**src/rtl/rr_arb_pkg.sv**
```systemverilog
// Shared definitions for the round-robin mux arbiter: FSM encoding,
// requester count and the rotating priority search used to pick an owner.
package rr_arb_pkg;

  localparam int REQ_COUNT = 4;

  typedef enum logic {
    ST_IDLE  = 1'b0,
    ST_GRANT = 1'b1
  } state_e;

  // Returns {found, idx}: the first requester with req set and not excluded,
  // searching pointer, pointer+1, ... modulo 4.
  function automatic logic [2:0] next_pick(
    input logic [3:0] req,
    input logic [1:0] pointer,
    input logic [3:0] exclude
  );
    logic       found;
    logic [1:0] idx;
    logic [1:0] cand;
    found = 1'b0;
    idx   = 2'd0;
    for (int i = 0; i < REQ_COUNT; i++) begin
      cand = pointer + 2'(i);
      if (!found && req[cand] && !exclude[cand]) begin
        found = 1'b1;
        idx   = cand;
      end
    end
    return {found, idx};
  endfunction

endpackage

```
**src/rtl/mux4x1.sv**
```systemverilog
// Plain 4:1 N-bit multiplexer used as the shared datapath.
module mux4x1 #(
  parameter int N = 4
) (
  input  logic [N-1:0] in0,
  input  logic [N-1:0] in1,
  input  logic [N-1:0] in2,
  input  logic [N-1:0] in3,
  input  logic [1:0]   sel,
  output logic [N-1:0] y
);

  // Select one of the four inputs.
  always_comb begin
    y = {N{1'b0}};
    case (sel)
      2'd0:    y = in0;
      2'd1:    y = in1;
      2'd2:    y = in2;
      2'd3:    y = in3;
      default: y = {N{1'b0}};
    endcase
  end

endmodule

```
**src/rtl/rr_mux_arbiter.sv**
```systemverilog
// Round-robin arbiter sharing one 4:1 mux among four requesters. The owner
// keeps the grant while it requests, but yields after MAX_HOLD consecutive
// cycles whenever someone else is waiting. The last owner always becomes
// lowest priority for the next pick.
module rr_mux_arbiter
  import rr_arb_pkg::*;
#(
  parameter int N        = 4,
  parameter int MAX_HOLD = 8
) (
  input  logic         iCLK,
  input  logic         iRST_N,
  input  logic [3:0]   req,
  input  logic [N-1:0] in0,
  input  logic [N-1:0] in1,
  input  logic [N-1:0] in2,
  input  logic [N-1:0] in3,
  output logic [3:0]   gnt,
  output logic [1:0]   sel,
  output logic         out_valid,
  output logic [N-1:0] out_data
);

  localparam int                HOLD_W    = (MAX_HOLD > 1) ? $clog2(MAX_HOLD) : 1;
  localparam logic [HOLD_W-1:0] HOLD_LAST = HOLD_W'(MAX_HOLD - 1);

  state_e            state_r,   state_s;
  logic [3:0]        gnt_r,     gnt_s;
  logic [1:0]        sel_r,     sel_s;
  logic              valid_r,   valid_s;
  logic [1:0]        pointer_r, pointer_s;
  logic [HOLD_W-1:0] hold_r,    hold_s;

  logic [3:0]        owner_mask_s;
  logic [2:0]        idle_pick_s;
  logic [2:0]        owner_pick_s;
  logic [N-1:0]      mux_y_s;

  assign owner_mask_s = 4'b0001 << sel_r;
  assign idle_pick_s  = next_pick(req, pointer_r, 4'b0000);
  // The pointer already sits at owner+1; the mask additionally keeps the
  // current owner from re-winning when it is the only other candidate.
  assign owner_pick_s = next_pick(req, pointer_r, owner_mask_s);

  // Next-state, grant and hold counter decisions.
  always_comb begin
    state_s   = state_r;
    gnt_s     = gnt_r;
    sel_s     = sel_r;
    valid_s   = valid_r;
    pointer_s = pointer_r;
    hold_s    = hold_r;
    case (state_r)
      ST_IDLE: begin
        if (idle_pick_s[2]) begin
          state_s   = ST_GRANT;
          gnt_s     = 4'b0001 << idle_pick_s[1:0];
          sel_s     = idle_pick_s[1:0];
          valid_s   = 1'b1;
          pointer_s = idle_pick_s[1:0] + 2'd1;
          hold_s    = {HOLD_W{1'b0}};
        end else begin
          gnt_s   = 4'b0000;
          valid_s = 1'b0;
        end
      end
      ST_GRANT: begin
        if (!req[sel_r]) begin
          if (owner_pick_s[2]) begin
            gnt_s     = 4'b0001 << owner_pick_s[1:0];
            sel_s     = owner_pick_s[1:0];
            valid_s   = 1'b1;
            pointer_s = owner_pick_s[1:0] + 2'd1;
            hold_s    = {HOLD_W{1'b0}};
          end else begin
            state_s = ST_IDLE;
            gnt_s   = 4'b0000;
            valid_s = 1'b0;
            hold_s  = {HOLD_W{1'b0}};
          end
        end else if ((hold_r == HOLD_LAST) && owner_pick_s[2]) begin
          gnt_s     = 4'b0001 << owner_pick_s[1:0];
          sel_s     = owner_pick_s[1:0];
          valid_s   = 1'b1;
          pointer_s = owner_pick_s[1:0] + 2'd1;
          hold_s    = {HOLD_W{1'b0}};
        end else begin
          if (hold_r != HOLD_LAST) begin
            hold_s = hold_r + HOLD_W'(1);
          end else begin
            hold_s = HOLD_LAST;
          end
        end
      end
      default: begin
        state_s = ST_IDLE;
        gnt_s   = 4'b0000;
        valid_s = 1'b0;
        hold_s  = {HOLD_W{1'b0}};
      end
    endcase
  end

  // State and output registers, cleared immediately on reset.
  always_ff @(posedge iCLK or negedge iRST_N) begin
    if (!iRST_N) begin
      state_r   <= ST_IDLE;
      gnt_r     <= 4'b0000;
      sel_r     <= 2'd0;
      valid_r   <= 1'b0;
      pointer_r <= 2'd0;
      hold_r    <= {HOLD_W{1'b0}};
    end else begin
      state_r   <= state_s;
      gnt_r     <= gnt_s;
      sel_r     <= sel_s;
      valid_r   <= valid_s;
      pointer_r <= pointer_s;
      hold_r    <= hold_s;
    end
  end

  mux4x1 #(.N(N)) u_mux (
    .in0 (in0),
    .in1 (in1),
    .in2 (in2),
    .in3 (in3),
    .sel (sel_r),
    .y   (mux_y_s)
  );

  assign gnt       = gnt_r;
  assign sel       = sel_r;
  assign out_valid = valid_r;
  // Idle forces the shared output to zero rather than showing the last owner.
  assign out_data  = valid_r ? mux_y_s : {N{1'b0}};

endmodule
```
**config.mk**
```make
export PLATFORM = ihp-sg13g2
export DESIGN_NAME = rr_mux_arbiter
export DESIGN_NICKNAME = d
export VERILOG_FILES = /design/src/rtl/rr_arb_pkg.sv /design/src/rtl/mux4x1.sv /design/src/rtl/rr_mux_arbiter.sv
export SDC_FILE = /design/constraint.sdc
export NUM_CORES = 1
export LEC_CHECK = 0
export BUFFER_PORTS_ARGS = -buffer_cell sg13g2_buf_4
export CORE_UTILIZATION = 50
export CTS_CLUSTER_DIAMETER = 120
export CTS_CLUSTER_SIZE = 8
export DETAILED_ROUTE_END_ITERATION = 12
export GPL_TIMING_DRIVEN = 0
export PLACE_DENSITY_LB_ADDON = 0.25
export SKIP_CTS_REPAIR_TIMING = 1
export SYNTH_ARGS = -nofsm -noshare
export SYNTH_HDL_FRONTEND = slang
export SYNTH_SLANG_ARGS = --single-unit
```
**constraint.sdc**
```tcl
create_clock -name iCLK -period 2.6 [get_ports iCLK]
set_input_delay 0.52 -clock iCLK [delete_from_list [all_inputs] [get_ports iCLK]]
set_output_delay 0.52 -clock iCLK [all_outputs]
set_load 0.05 [all_outputs]
```
* After elaboration in Yosys (flattened, before gate mapping) *
Index checks and enable logic that the tools add are counted.

word-level totals
  register bits after elaboration = 13
  latch bits = 0
  RAM bits = 0
  memory bits (read-only) = 0
  input bits = 22
  output and inout port bits = 11
  logic and storage cells = 131
  memories kept = 0

cells by class
  add/subtract/negate cells = 6
  multipliers = 0
  div/mod/pow operators = 0
  $lt $le $gt $ge = 5
  eq/ne operators = 8
  shifts and indexed selects = 3
  multiplexer cells = 71
  bitwise operators = 1
  reduce and logical (&&, ||, !) cells = 31

operators with widths
  operator               count
  $mux W2                16
  $bmux W1 S2            13
  $mux W1                26
  $mux W4                5
  $pmux W4 S4            1
  $logic_and A1 B1 Y1    15
  $lt A2 B3 Y1 const B   5
  $logic_not A1 Y1       14
  $mux W3                4
  $shl A1 B2 Y4 const A  3
  $pmux W2 S2            2
  $pmux W4 S2            1
  $add A2 B1 Y2 const B  3
  $pmux W3 S2            1
  $add A2 B2 Y2 const B  2
  $eq A2 B2 Y1 const B   2
  $pmux W1 S2            2
  $add A3 B1 Y3 const B  1
  $eq A3 B3 Y1 const B   1
  $ne A3 B1 Y1 const B   1
  $ne A3 B2 Y1 const B   1
  $ne A3 B3 Y1 const B   1
  $reduce_and A3 Y1      1
  $eq A2 B1 Y1 const B   1
  3 further kinds        3

* Longest topological paths before layout *
Gate-level depths: netlist of run 1.

  depth after elaboration = 22
  gate-level depth with buffers = 11
  mapped depth without buffers = 8

* Modules after synthesis *
A second synthesis of run 1 with hierarchy kept.

second synthesis, totals
  cells, all modules = 144
  area, all modules = 2247.9 um2

modules (own cells, without submodules)
  module          instances  cells an instance  area an instance (um2)  sequential area each (um2)
  rr_mux_arbiter  1          139                2071.9                  636.9
  mux4x1          1          5                  176.0                   0.0

* Least setup slack after synthesis of run 1 *
No wires, ideal clock.

  path type = input-to-reg
  start point = in req[0]
  end point = reg gnt_r[3] (netlist: gnt[3])
  library setup time = 0.123 ns
  arrival time = 1.670 ns
  required time = 2.477 ns
  setup slack = 0.807 ns
  stages on the path = 9
  buffers on the path = 1
  cells stage by stage = buf_2 mux4_1 inv_1 a221oi_1 mux2_1 a221oi_1 a21oi_2 nor2b_1 mux2_1

on the way
  word-level cells in the longest chain between the ends = 20
  elaborated cells on any way between the ends = 55
  classes of those cells = eq/ne: 1; shift: 2; mux: 31; reduce/logical: 21

ends and longest elaborated chain
  item                               line                                        text
  start, declared                    rr_mux_arbiter.sv:13                        input logic [3:0] req,
  $bmux W1 S2                        rr_arb_pkg.sv:26                            if (!found && req[cand] && !exclude[cand]) begin
  $mux W1 (implied by the code)      rr_arb_pkg.sv:26
  $logic_and A1 B1 Y1                rr_arb_pkg.sv:26
  $mux W1                            rr_arb_pkg.sv:26
  $logic_not A1 Y1                   rr_arb_pkg.sv:26
  $logic_and A1 B1 Y1 (2 in series)  rr_arb_pkg.sv:26
  $mux W1                            rr_arb_pkg.sv:26
  $logic_not A1 Y1                   rr_arb_pkg.sv:26
  $logic_and A1 B1 Y1 (2 in series)  rr_arb_pkg.sv:26
  $mux W1                            rr_arb_pkg.sv:26
  $logic_not A1 Y1                   rr_arb_pkg.sv:26
  $logic_and A1 B1 Y1 (2 in series)  rr_arb_pkg.sv:26
  $mux W2                            rr_arb_pkg.sv:26
  $shl A1 B2 Y4                      rr_mux_arbiter.sv:70, rr_mux_arbiter.sv:82
  $mux W4 (on tied branches)         rr_mux_arbiter.sv:69, rr_mux_arbiter.sv:81
  $mux W4                            rr_mux_arbiter.sv:68                        if (!req[sel_r]) begin
  $pmux W4 S2                        rr_mux_arbiter.sv:53                        case (state_r)
  end signal, assigned               rr_mux_arbiter.sv:115                       gnt_r <= gnt_s;
  end, declared                      rr_mux_arbiter.sv:28                        logic [3:0] gnt_r, gnt_s;

Parallel ways exist; a longest one is shown, timed or not. The select of a mux whose other input is x is not followed.
A chain may end at the register's enable or synchronous reset.

* Worst setup path in the final report of run 1 *
  start point = reg pointer_r[1]
  end point = reg gnt_r[3] (netlist: gnt[3])

on the way
  word-level cells in the longest chain between the ends = 21
  elaborated cells on any way between the ends = 80
  classes of those cells = add/sub: 3; eq/ne: 1; shift: 2; mux: 45; reduce/logical: 29

ends and longest elaborated chain
  item                               line                                        text
  start, declared                    rr_mux_arbiter.sv:31                        logic [1:0] pointer_r, pointer_s;
  start signal, assigned             rr_mux_arbiter.sv:118                       pointer_r <= pointer_s;
  $bmux W1 S2                        rr_arb_pkg.sv:26
  $mux W1 (implied by the code)      rr_arb_pkg.sv:26
  $logic_not A1 Y1                   rr_arb_pkg.sv:26
  $logic_and A1 B1 Y1                rr_arb_pkg.sv:26
  $mux W1                            rr_arb_pkg.sv:26
  $logic_not A1 Y1                   rr_arb_pkg.sv:26
  $logic_and A1 B1 Y1 (2 in series)  rr_arb_pkg.sv:26
  $mux W1                            rr_arb_pkg.sv:26
  [3 not listed]                     --
  $mux W1                            rr_arb_pkg.sv:26
  $logic_not A1 Y1                   rr_arb_pkg.sv:26
  $logic_and A1 B1 Y1 (2 in series)  rr_arb_pkg.sv:26
  $mux W2                            rr_arb_pkg.sv:26
  $shl A1 B2 Y4                      rr_mux_arbiter.sv:70, rr_mux_arbiter.sv:82
  $mux W4 (on tied branches)         rr_mux_arbiter.sv:69, rr_mux_arbiter.sv:81
  $mux W4                            rr_mux_arbiter.sv:68
  $pmux W4 S2                        rr_mux_arbiter.sv:53

Parallel ways exist; a longest one is shown, timed or not. The select of a mux whose other input is x is not followed.

==> results.cfg, run 1 <==
[outcome]
outcome = completed

[finish]
antenna_cells = 0
layout.nets = 219
area_delta_synth_final_pct = 24.86
drive_above_1_share_pct = 23.98

[floorplanning]
dieArea_um2 = 10280
core_area_um2 = 4226
die-width_um = 101.4
start_util_pct = 52.17
ioPinCount = 33
rows = 17
taps = 0
die_h_um = 101.4

[critical_path]
r2r_cells = 13
r2r-start = pointer_r[1]
arrival_ns = 1.97
cp.required_ns = 2.67
cp-end-kind = register
rr_endpoint = gnt[3]
critPathKind = reg -> reg
crit_fanout = 8
cp-start-kind = register
r2r_slack_ns = 0.69

[detailed_routing]
drt-metal2-wl_mm = 2.456
ant_nets = 0
num_vias = 1239
drc = 0
routed_via_density = 6.321
drt_iter0_drc = 71
drt-pass1-iter-count = 4
wire_per_inst_um = 24.47
totalWireLength_mm = 4.796
metal4_wirelength_um = 175
wl_metal3_mm = 2.164

[timing]
worstMarginPinSlew_ns = 0.3229
drv_slew = 0
relSlewSlack_pct = 87.12
finalHoldViolations = 0
rsz0062_at_grt = no
finClkSkew_ns = 0.006561
setup_viol = 0
fin_tns_setup_ns = 0
final.setup.worst_slack_ns = 0.6943
fin_crit_sh_pct = 73.30
drv_fanout = 0
period_needed_ns = 1.906
max_freq_mhz = 524.7

[place]
gp_congestion = 0.5855
hpwl_mm = 4.139
io_buffers = 29
pre_cts_slack_ns = 0.5456

[clock_tree]
clk_pin_slew_ns = 0.08
clockBufferDepth = 2
cts_root_buf = buf_2
cts_sinks = 13
numCtsBuffers = 3
htreeDepth = 1
cts_tree = done
insertion_delay_ns = 0.17

[yosys]
netlist.area_leader.share_pct = 28.89
yosys_warnings = 1
syn_avg_cell_area_um2 = 14.70
syn_nets = 172
ys_types = 30
seq_area_frac_synth_pct = 28.89
synth-seq-cells = 13
synth_ff_type = dfrbpq_1
synth.area.top_cells = dfrbpq_1 29%, mux4_1 14%, nand2_1 6.3%
syn_area_um2 = 2204
yosys.area.top_type = dfrbpq_1
syn_inst = 150

[power]
cellPowerDensity_nw_per_um2 = 553.9
ir_drop_mv = 5.306
leakagePower_nw = 109.2

[global_routing]
antenna_found_initial = 0
grt_max_degree = 9
track_usage_pct = 6.775
grt_pass1_vias = 1220
gr-total-overflow = 0
grt_pass1_wl_mm = 8.042

[flow_run]
maxCapViolCount = 0

[min_path]
holdPathEnd = gnt[2]
hold_class = reg -> reg
holdCritStartpoint = gnt[2]
hold_path_depth = 2
[per-stage QoR]
stage          instance area, um^2  power [mW]  std cells  utilization (%)  hold WS, ns
2_1_floorplan                 2205       1.205        150                -       0.2713
3_3_place_gp                  2625       1.405        179            62.13       0.2781
3_5_place_dp                  2720       1.464        192            64.36       0.2902
4_1_cts                       2752       1.528        196            65.14       0.3116
5_1_grt                       2752       1.626        196            65.14       0.3277
6_report                      2752       1.525        196            65.14       0.3066
[worst max-delay path: stages (launching register included)]
cell and delay, ns:
dfrbpq_1 0.20, buf_8 0.08, buf_1 0.16, buf_2 0.13, buf_1 0.20, nand2_1 0.13, o21ai_1 0.11, a21o_1 0.14
a21oi_1 0.06, a21oi_1 0.14, nor2_2 0.07, buf_1 0.14, inv_1 0.08, mux2_1 0.17
[flip-flops by register name, indices dropped and copies added, names as in the netlist]
name,flops
out_valid,1
state_r,1
hold_r,3
sel,2
gnt,4
pointer_r,2
[cells in the final DEF (no fill, tap or decap)]
cell and count:
a21oi_1 15, buf_1 15, nand3b_1 4, a22oi_1 3, buf_8 4, buf_2 8, nor2b_2 1, nand2b_2 1
mux4_1 8, mux2_1 4, xor2_1 2, nor3_2 1, inv_1 14, nor2_1 5, nor2b_1 2, dfrbpq_1 13
nor3_1 3, nand3_1 2, a21oi_2 1, or2_1 1, xnor2_1 1, nor4_1 2, and2_1 7, o21ai_1 14
nand2_1 19, a21o_1 2, buf_4 30, a221oi_1 3, nor2_2 1, nand2b_1 10
[cells by family (layout without fill, tap and decap cells)]
| group | Yosys count | after routing | share of synthesized area [%] |
|---|---|---|---|
| compound gates | 38 | 38 | 17.20 |
| xor+xnor | 3 | 3 | 1.975 |
| buf+inv | 25 | 71 | 10.86 |
| flops | 13 | 13 | 28.89 |
| mux | 12 | 12 | 17.12 |
| simple gates | 59 | 59 | 23.95 |
[cell type report]
class,instances,area [um^2]
Inverter,13,70.76
Clock buffer,3,27.22
Clock inverter,1,5.443
Timing Repair Buffer,42,515.3
Sequential cell,13,636.9
Multi-Input combinational cell,112,1328
Buffer,12,168.7
Fill cell,238,1473
[Yosys cell counts, types with 3 or more instances]
library cell,count
nand2_1,19
a21oi_1,15
o21ai_1,14
dfrbpq_1,13
inv_1,13
nand2b_1,10
mux4_1,8
and2_1,7
buf_2,5
nor2_1,5
buf_8,4
mux2_1,4
nand3b_1,4
a221oi_1,3
a22oi_1,3
nor3_1,3
[worst max-delay path by stage]
stage,depth (start not counted),start,end,slack [ns]
detailed placement,12,req[2],gnt[3],0.55
global route,13,pointer_r[1],gnt[3],0.52
finish,13,pointer_r[1],gnt[3],0.69
global placement,9,req[2],gnt[3],0.61
CTS,13,pointer_r[1],gnt[3],0.70
floorplan,9,req[0],gnt[3],0.81
[power breakdown]
group | switching, mW | internal [mW] | total (mW)
clock network | 0.0391 | 0.0244 | 0.0635
registers | 0.0429 | 0.376 | 0.419
logic | 0.531 | 0.510 | 1.04
[layer usage]
| metal | GRT usage, % | vias to the layer above | part of all wire (%) |
|---|---|---|---|
| Metal1 | - | 630 | - |
| Metal2 | 17.94 | 558 | 51 |
| Metal3 | 10.22 | 51 | 45 |
| Metal4 | 0 | 0 | 3.6 |
| Metal5 | 0 | - | 0 |
Note: power is estimated with default switching activity, not from simulation.
==> run 2, diff against run 1 <==
clock period = 1.9 ns   (was 2.6 ns; I/O delays follow)
==> results.cfg, run 2 (synthesis results as in run 1) <==
[timing]
relSlewSlack_pct = 88.52
fin_crit_sh_pct = 91.59
finClkSkew_ns = 0.005981
rsz0062_at_grt = no
drv_slew = 0
period_needed_ns = 1.740
max_freq_mhz = 574.7
finalHoldViolations = 0
setup_viol = 0
drv_fanout = 0
worstMarginPinSlew_ns = 0.2878

[power]
pwr-share-comb_pct = 68.9
intPower_mw = 1.270
leakagePower_nw = 106.9
power_switching_uw = 852.2
ir_drop_mv = 6.572
switching_share_pct = 40.15
cellPowerDensity_nw_per_um2 = 760.7
p_seq_share_pct = 27.0
clkPwrFrac_pct = 4.1

[detailed_routing]
drt-pass1-iter-count = 4
ant_nets = 0
drt_iter0_drc = 68
num_vias = 1241
routed_via_density = 6.205
wire_per_inst_um = 24.43
drc = 0
metal4_wirelength_um = 177
totalWireLength_mm = 4.885
drt-metal2-wl_mm = 2.498
wl_metal3_mm = 2.209

[clock_tree]
numCtsBuffers = 3
cts_root_buf = buf_2
cts_sinks = 13
clockBufferDepth = 2
clk_pin_slew_ns = 0.07
cts_tree = done
htreeDepth = 1
insertion_delay_ns = 0.17

[finish]
largest_reg_flops = 4
final_common_cell = buf_4
stdcell_area_um2 = 2791
layout.nets = 223
area_delta_synth_final_pct = 26.58
drive_above_1_share_pct = 26.00
layout_common_cells = 30 x buf_4, 19 x nand2_1, 15 x a21oi_1
fin_util_pct = 66.04
antenna_cells = 0

[global_routing]
gr-total-overflow = 0
track_usage_pct = 6.775
antenna_found_initial = 0
grt_pass1_vias = 1220
grt_max_degree = 9
grt_pass1_wl_mm = 8.042

[floorplanning]
die_h_um = 101.4
die-width_um = 101.4
dieArea_um2 = 10280
start_util_pct = 52.17
core_area_um2 = 4226
ioPinCount = 33
rows = 17
taps = 0

[critical_path]
cp-start-kind = primary input
arrival_ns = 1.78
crit_fanout = 8
critPathKind = in -> reg
cp-end-kind = register
cp.required_ns = 1.94

[place]
hpwl_mm = 4.139
gp_congestion = 0.5855
place_area_um2 = 2720
io_buffers = 29

[outcome]
outcome = completed

[flow_run]
maxCapViolCount = 0

[min_path]
hold_class = reg -> reg
[run 2: final cells by class]
cell class / count / area, um^2
timing repair buffer: 46 / 553.4
clock inverter: 1 / 5.443
clock buffer: 3 / 27.22
inverter: 13 / 70.76
sequential: 13 / 636.9
fill: 240 / 1435
buffer: 12 / 168.7
multi-input combinational: 112 / 1328
[run 2: final timing paths]
kind,cells past startpoint,startpoint,end,slack (ns)
setup reg to reg,13,pointer_r[1],gnt[3],0.17
setup / recovery,11,req[2],pointer_r[1],0.16
max in group asynchronous,2,iRST_N,gnt[0],1.24
min in group asynchronous,2,iRST_N,out_valid,0.55
hold reg to reg,2,gnt[2],gnt[2],0.31
hold / removal,2,gnt[2],gnt[2],0.31
[run 2: worst max-delay path, stage by stage]
cell	delay, ns
buf_4	0.07
buf_2	0.08
buf_1	0.16
nand2b_1	0.09
a221oi_1	0.21
o21ai_1	0.14
and2_1	0.11
a221oi_1	0.18
a21oi_2	0.15
xor2_1	0.13
o21ai_1	0.09
[run 2: power by group through the flow]
stage                     clock network, mW  registers (mW)  logic [mW]
final                                0.0866           0.573        1.46
after detailed placement                  0           0.583        1.42
after CTS                            0.0915           0.575        1.43
after floorplan                           0           0.649       0.999
after global routing                 0.0997           0.582        1.58
after global placement                    0           0.578        1.34
[run 2: per-layer routing]
layer / up-vias / global-route usage, % / share of wire [%]
Metal5: - / 0 / 0
Metal4: 0 / 0 / 3.6
Metal3: 40 / 10.22 / 45
Metal2: 566 / 17.94 / 51
Metal1: 635 / - / -
[run 2: through the flow]
step / instances / total power [mW] / setup TNS, ns / hold WS [ns] / setup slack (ns)
4_1_cts: 196 / 2.091 / -0.001521 / 0.3116 / -0.001521
6_report: 200 / 2.123 / 0 / 0.3066 / 0.1599
3_3_place_gp: 179 / 1.923 / 0 / 0.2781 / 0.05354
5_1_grt: 200 / 2.258 / 0 / 0.3277 / 0.01496
2_1_floorplan: 150 / 1.649 / 0 / 0.2713 / 0.2468
3_5_place_dp: 192 / 2.004 / -0.01520 / 0.2902 / -0.01443
==> run 3, diff against run 2 <==
SYNTH_HIERARCHICAL = 1   (was unset)
==> results.cfg, run 3 <==
[finish]
drive_above_1_share_pct = 31.09
layoutNonFillerInstCount = 193
fillCellCount = 207
antenna_cells = 0
area_delta_synth_final_pct = 26.55
final_common_cell = buf_4
layout.nets = 216
layout_common_cells = 32 x buf_4, 20 x nand2_1, 19 x o21ai_1
largest_reg_flops = 4

[critical_path]
r2r-start = sel[0]
arrival_ns = 1.82
cp.required_ns = 1.96
cp-end-kind = register
cp-start-kind = register
r2r_slack_ns = 0.14
critPathKind = reg -> reg
setup.worst_path.start = sel[0]
crit_fanout = 8

[clock_tree]
cts_sinks = 13
insertion_delay_ns = 0.18
htreeDepth = 1
clockBufferDepth = 2
numCtsBuffers = 3
cts_root_buf = buf_2
clk_pin_slew_ns = 0.08
cts_tree = done

[global_routing]
grt_pass1_wl_mm = 7.999
antenna_found_initial = 0
track_usage_pct = 6.633
grt_max_degree = 9
grt_pass1_vias = 1232
gr-total-overflow = 0

[yosys]
synth-seq-cells = 13
seq_area_frac_synth_pct = 28.33
syn_area_um2 = 2248
syn_inst = 144
synth_ff_type = dfrbpq_1
synthTopCellsByCount = 20 x nand2_1, 19 x o21ai_1, 13 x dfrbpq_1
syn_avg_cell_area_um2 = 15.61
yosysMostFrequentCell = nand2_1
yosys_warnings = 4
ys_types = 32
netlist.area_leader.share_pct = 28.33
yosys.area.top_type = dfrbpq_1
synth.area.top_cells = dfrbpq_1 28%, mux4_1 14%, o21ai_1 7.7%
syn_nets = 166

[floorplanning]
die_h_um = 102.1
start_util_pct = 52.43
dieArea_um2 = 10410
die-width_um = 102.1
rows = 17
taps = 0
core_area_um2 = 4287
ioPinCount = 33

[detailed_routing]
drt_iter0_drc = 95
totalWireLength_mm = 4.779
wire_per_inst_um = 24.76
routed_via_density = 6.280
wl_metal3_mm = 2.136
ant_nets = 0
metal4_wirelength_um = 207
drc = 0
drt-metal2-wl_mm = 2.435
num_vias = 1212
drt-pass1-iter-count = 4

[power]
clkPwrFrac_pct = 4.2
cellPowerDensity_nw_per_um2 = 770.1
pwr-share-comb_pct = 68.5
leakagePower_nw = 116.3
power_switching_uw = 851.7
switching_share_pct = 38.87
intPower_mw = 1.339
ir_drop_mv = 7.018
p_seq_share_pct = 27.3

[place]
hpwl_mm = 4.001
pre_cts_slack_ns = -0.06585
dpl.cell_count = 184
gp_congestion = 0.6185
io_buffers = 29

[min_path]
holdCritStartpoint = gnt[1]
hold_class = reg -> reg

[timing]
drv_slew = 0
worstMarginPinSlew_ns = 0.4690
drv_fanout = 0
max_freq_mhz = 567.1
setup_viol = 0
finalHoldViolations = 0
rsz0062_at_grt = no
period_needed_ns = 1.763
relSlewSlack_pct = 81.30
fin_crit_sh_pct = 92.82
finClkSkew_ns = 0.01120
final.setup.worst_slack_ns = 0.1365

[flow_run]
maxCapViolCount = 0

[outcome]
outcome = completed
[run 3: cell count changes after synthesis, moves of 2 or more]
cell	previous run	this run
a21o_1	2	4
nand3b_1	4	1
a22oi_1	3	5
nor2b_1	2	4
buf_1	2	0
mux2_1	4	2
buf_16	0	2
nand2b_1	10	6
or4_1	0	2
buf_2	5	0
o21ai_1	14	19
a21oi_1	15	7
[run 3: layout make-up]
class	count	area, um^2	share of cell area, %
repair buffers	45	555.2	19.52
inverters	13	72.58	2.551
clock inverters	1	5.443	0.1913
multi-input cells	109	1305	45.85
flip-flops and latches	13	642.3	22.58
clock buffers	3	27.22	0.9566
plain buffers	9	237.7	8.355
[run 3: critical path, stage by stage (launching register included)]
cell      delay [ns]
dfrbpq_2        0.25
buf_16          0.09
buf_2           0.13
and2_1          0.12
a22oi_1         0.08
o21ai_1         0.17
nor2_2          0.08
or4_1           0.25
a21oi_2         0.12
buf_4           0.15
nor2_2          0.06
mux2_1          0.16
[run 3: kinds of logic after synthesis]
family	count (synthesis)	synth area share (%)
DFF	13	28.33
and+or+nand+nor	56	22.36
xor gates and xnor gates	3	1.937
muxes	10	15.17
AOI/OAI and AO/OA	40	18.40
buffers and inverters	22	13.80
[run 3: worst paths after layout]
path | to | cells after the start
setup reg to reg | pointer_r[0] | 11
hold reg to reg | gnt[1] | 2
setup / recovery | pointer_r[0] | 11
max in group asynchronous | pointer_r[0] | 3
hold / removal | gnt[1] | 2
min in group asynchronous | state_r | 2
[run 3: metrics by stage]
| stage | setup TNS, ns | utilization [%] | instance area [um^2] | hold WS, ns | total power, mW |
|---|---|---|---|---|---|
| 6_report | 0 | 66.36 | 2845 | 0.3014 | 2.191 |
| 3_5_place_dp | -0.2135 | 64.11 | 2749 | 0.2863 | 2.015 |
| 2_1_floorplan | 0 | - | 2248 | 0.2713 | 1.679 |
| 5_1_grt | 0 | 66.36 | 2845 | 0.3246 | 2.332 |
| 4_1_cts | -0.3550 | 64.88 | 2781 | 0.3063 | 2.102 |
| 3_3_place_gp | 0 | 62.25 | 2669 | 0.2763 | 1.950 |
[run 3: power by group through the flow]
stage                     combinational, mW  sequential (mW)  clock, mW
final                                  1.50            0.599     0.0912
after global routing                   1.62            0.611      0.101
after CTS                              1.42            0.594     0.0912
after detailed placement               1.41            0.602          0
after global placement                 1.35            0.598          0
after floorplan                        1.01            0.667          0
[run 3: routing by layer]
metal / up-vias / share of wire (%) / GRT usage (%)
Metal1: 627 / - / -
Metal2: 547 / 51 / 17.86
Metal3: 38 / 45 / 9.661
Metal4: 0 / 4.3 / 0.1875
Metal5: - / 0 / 0
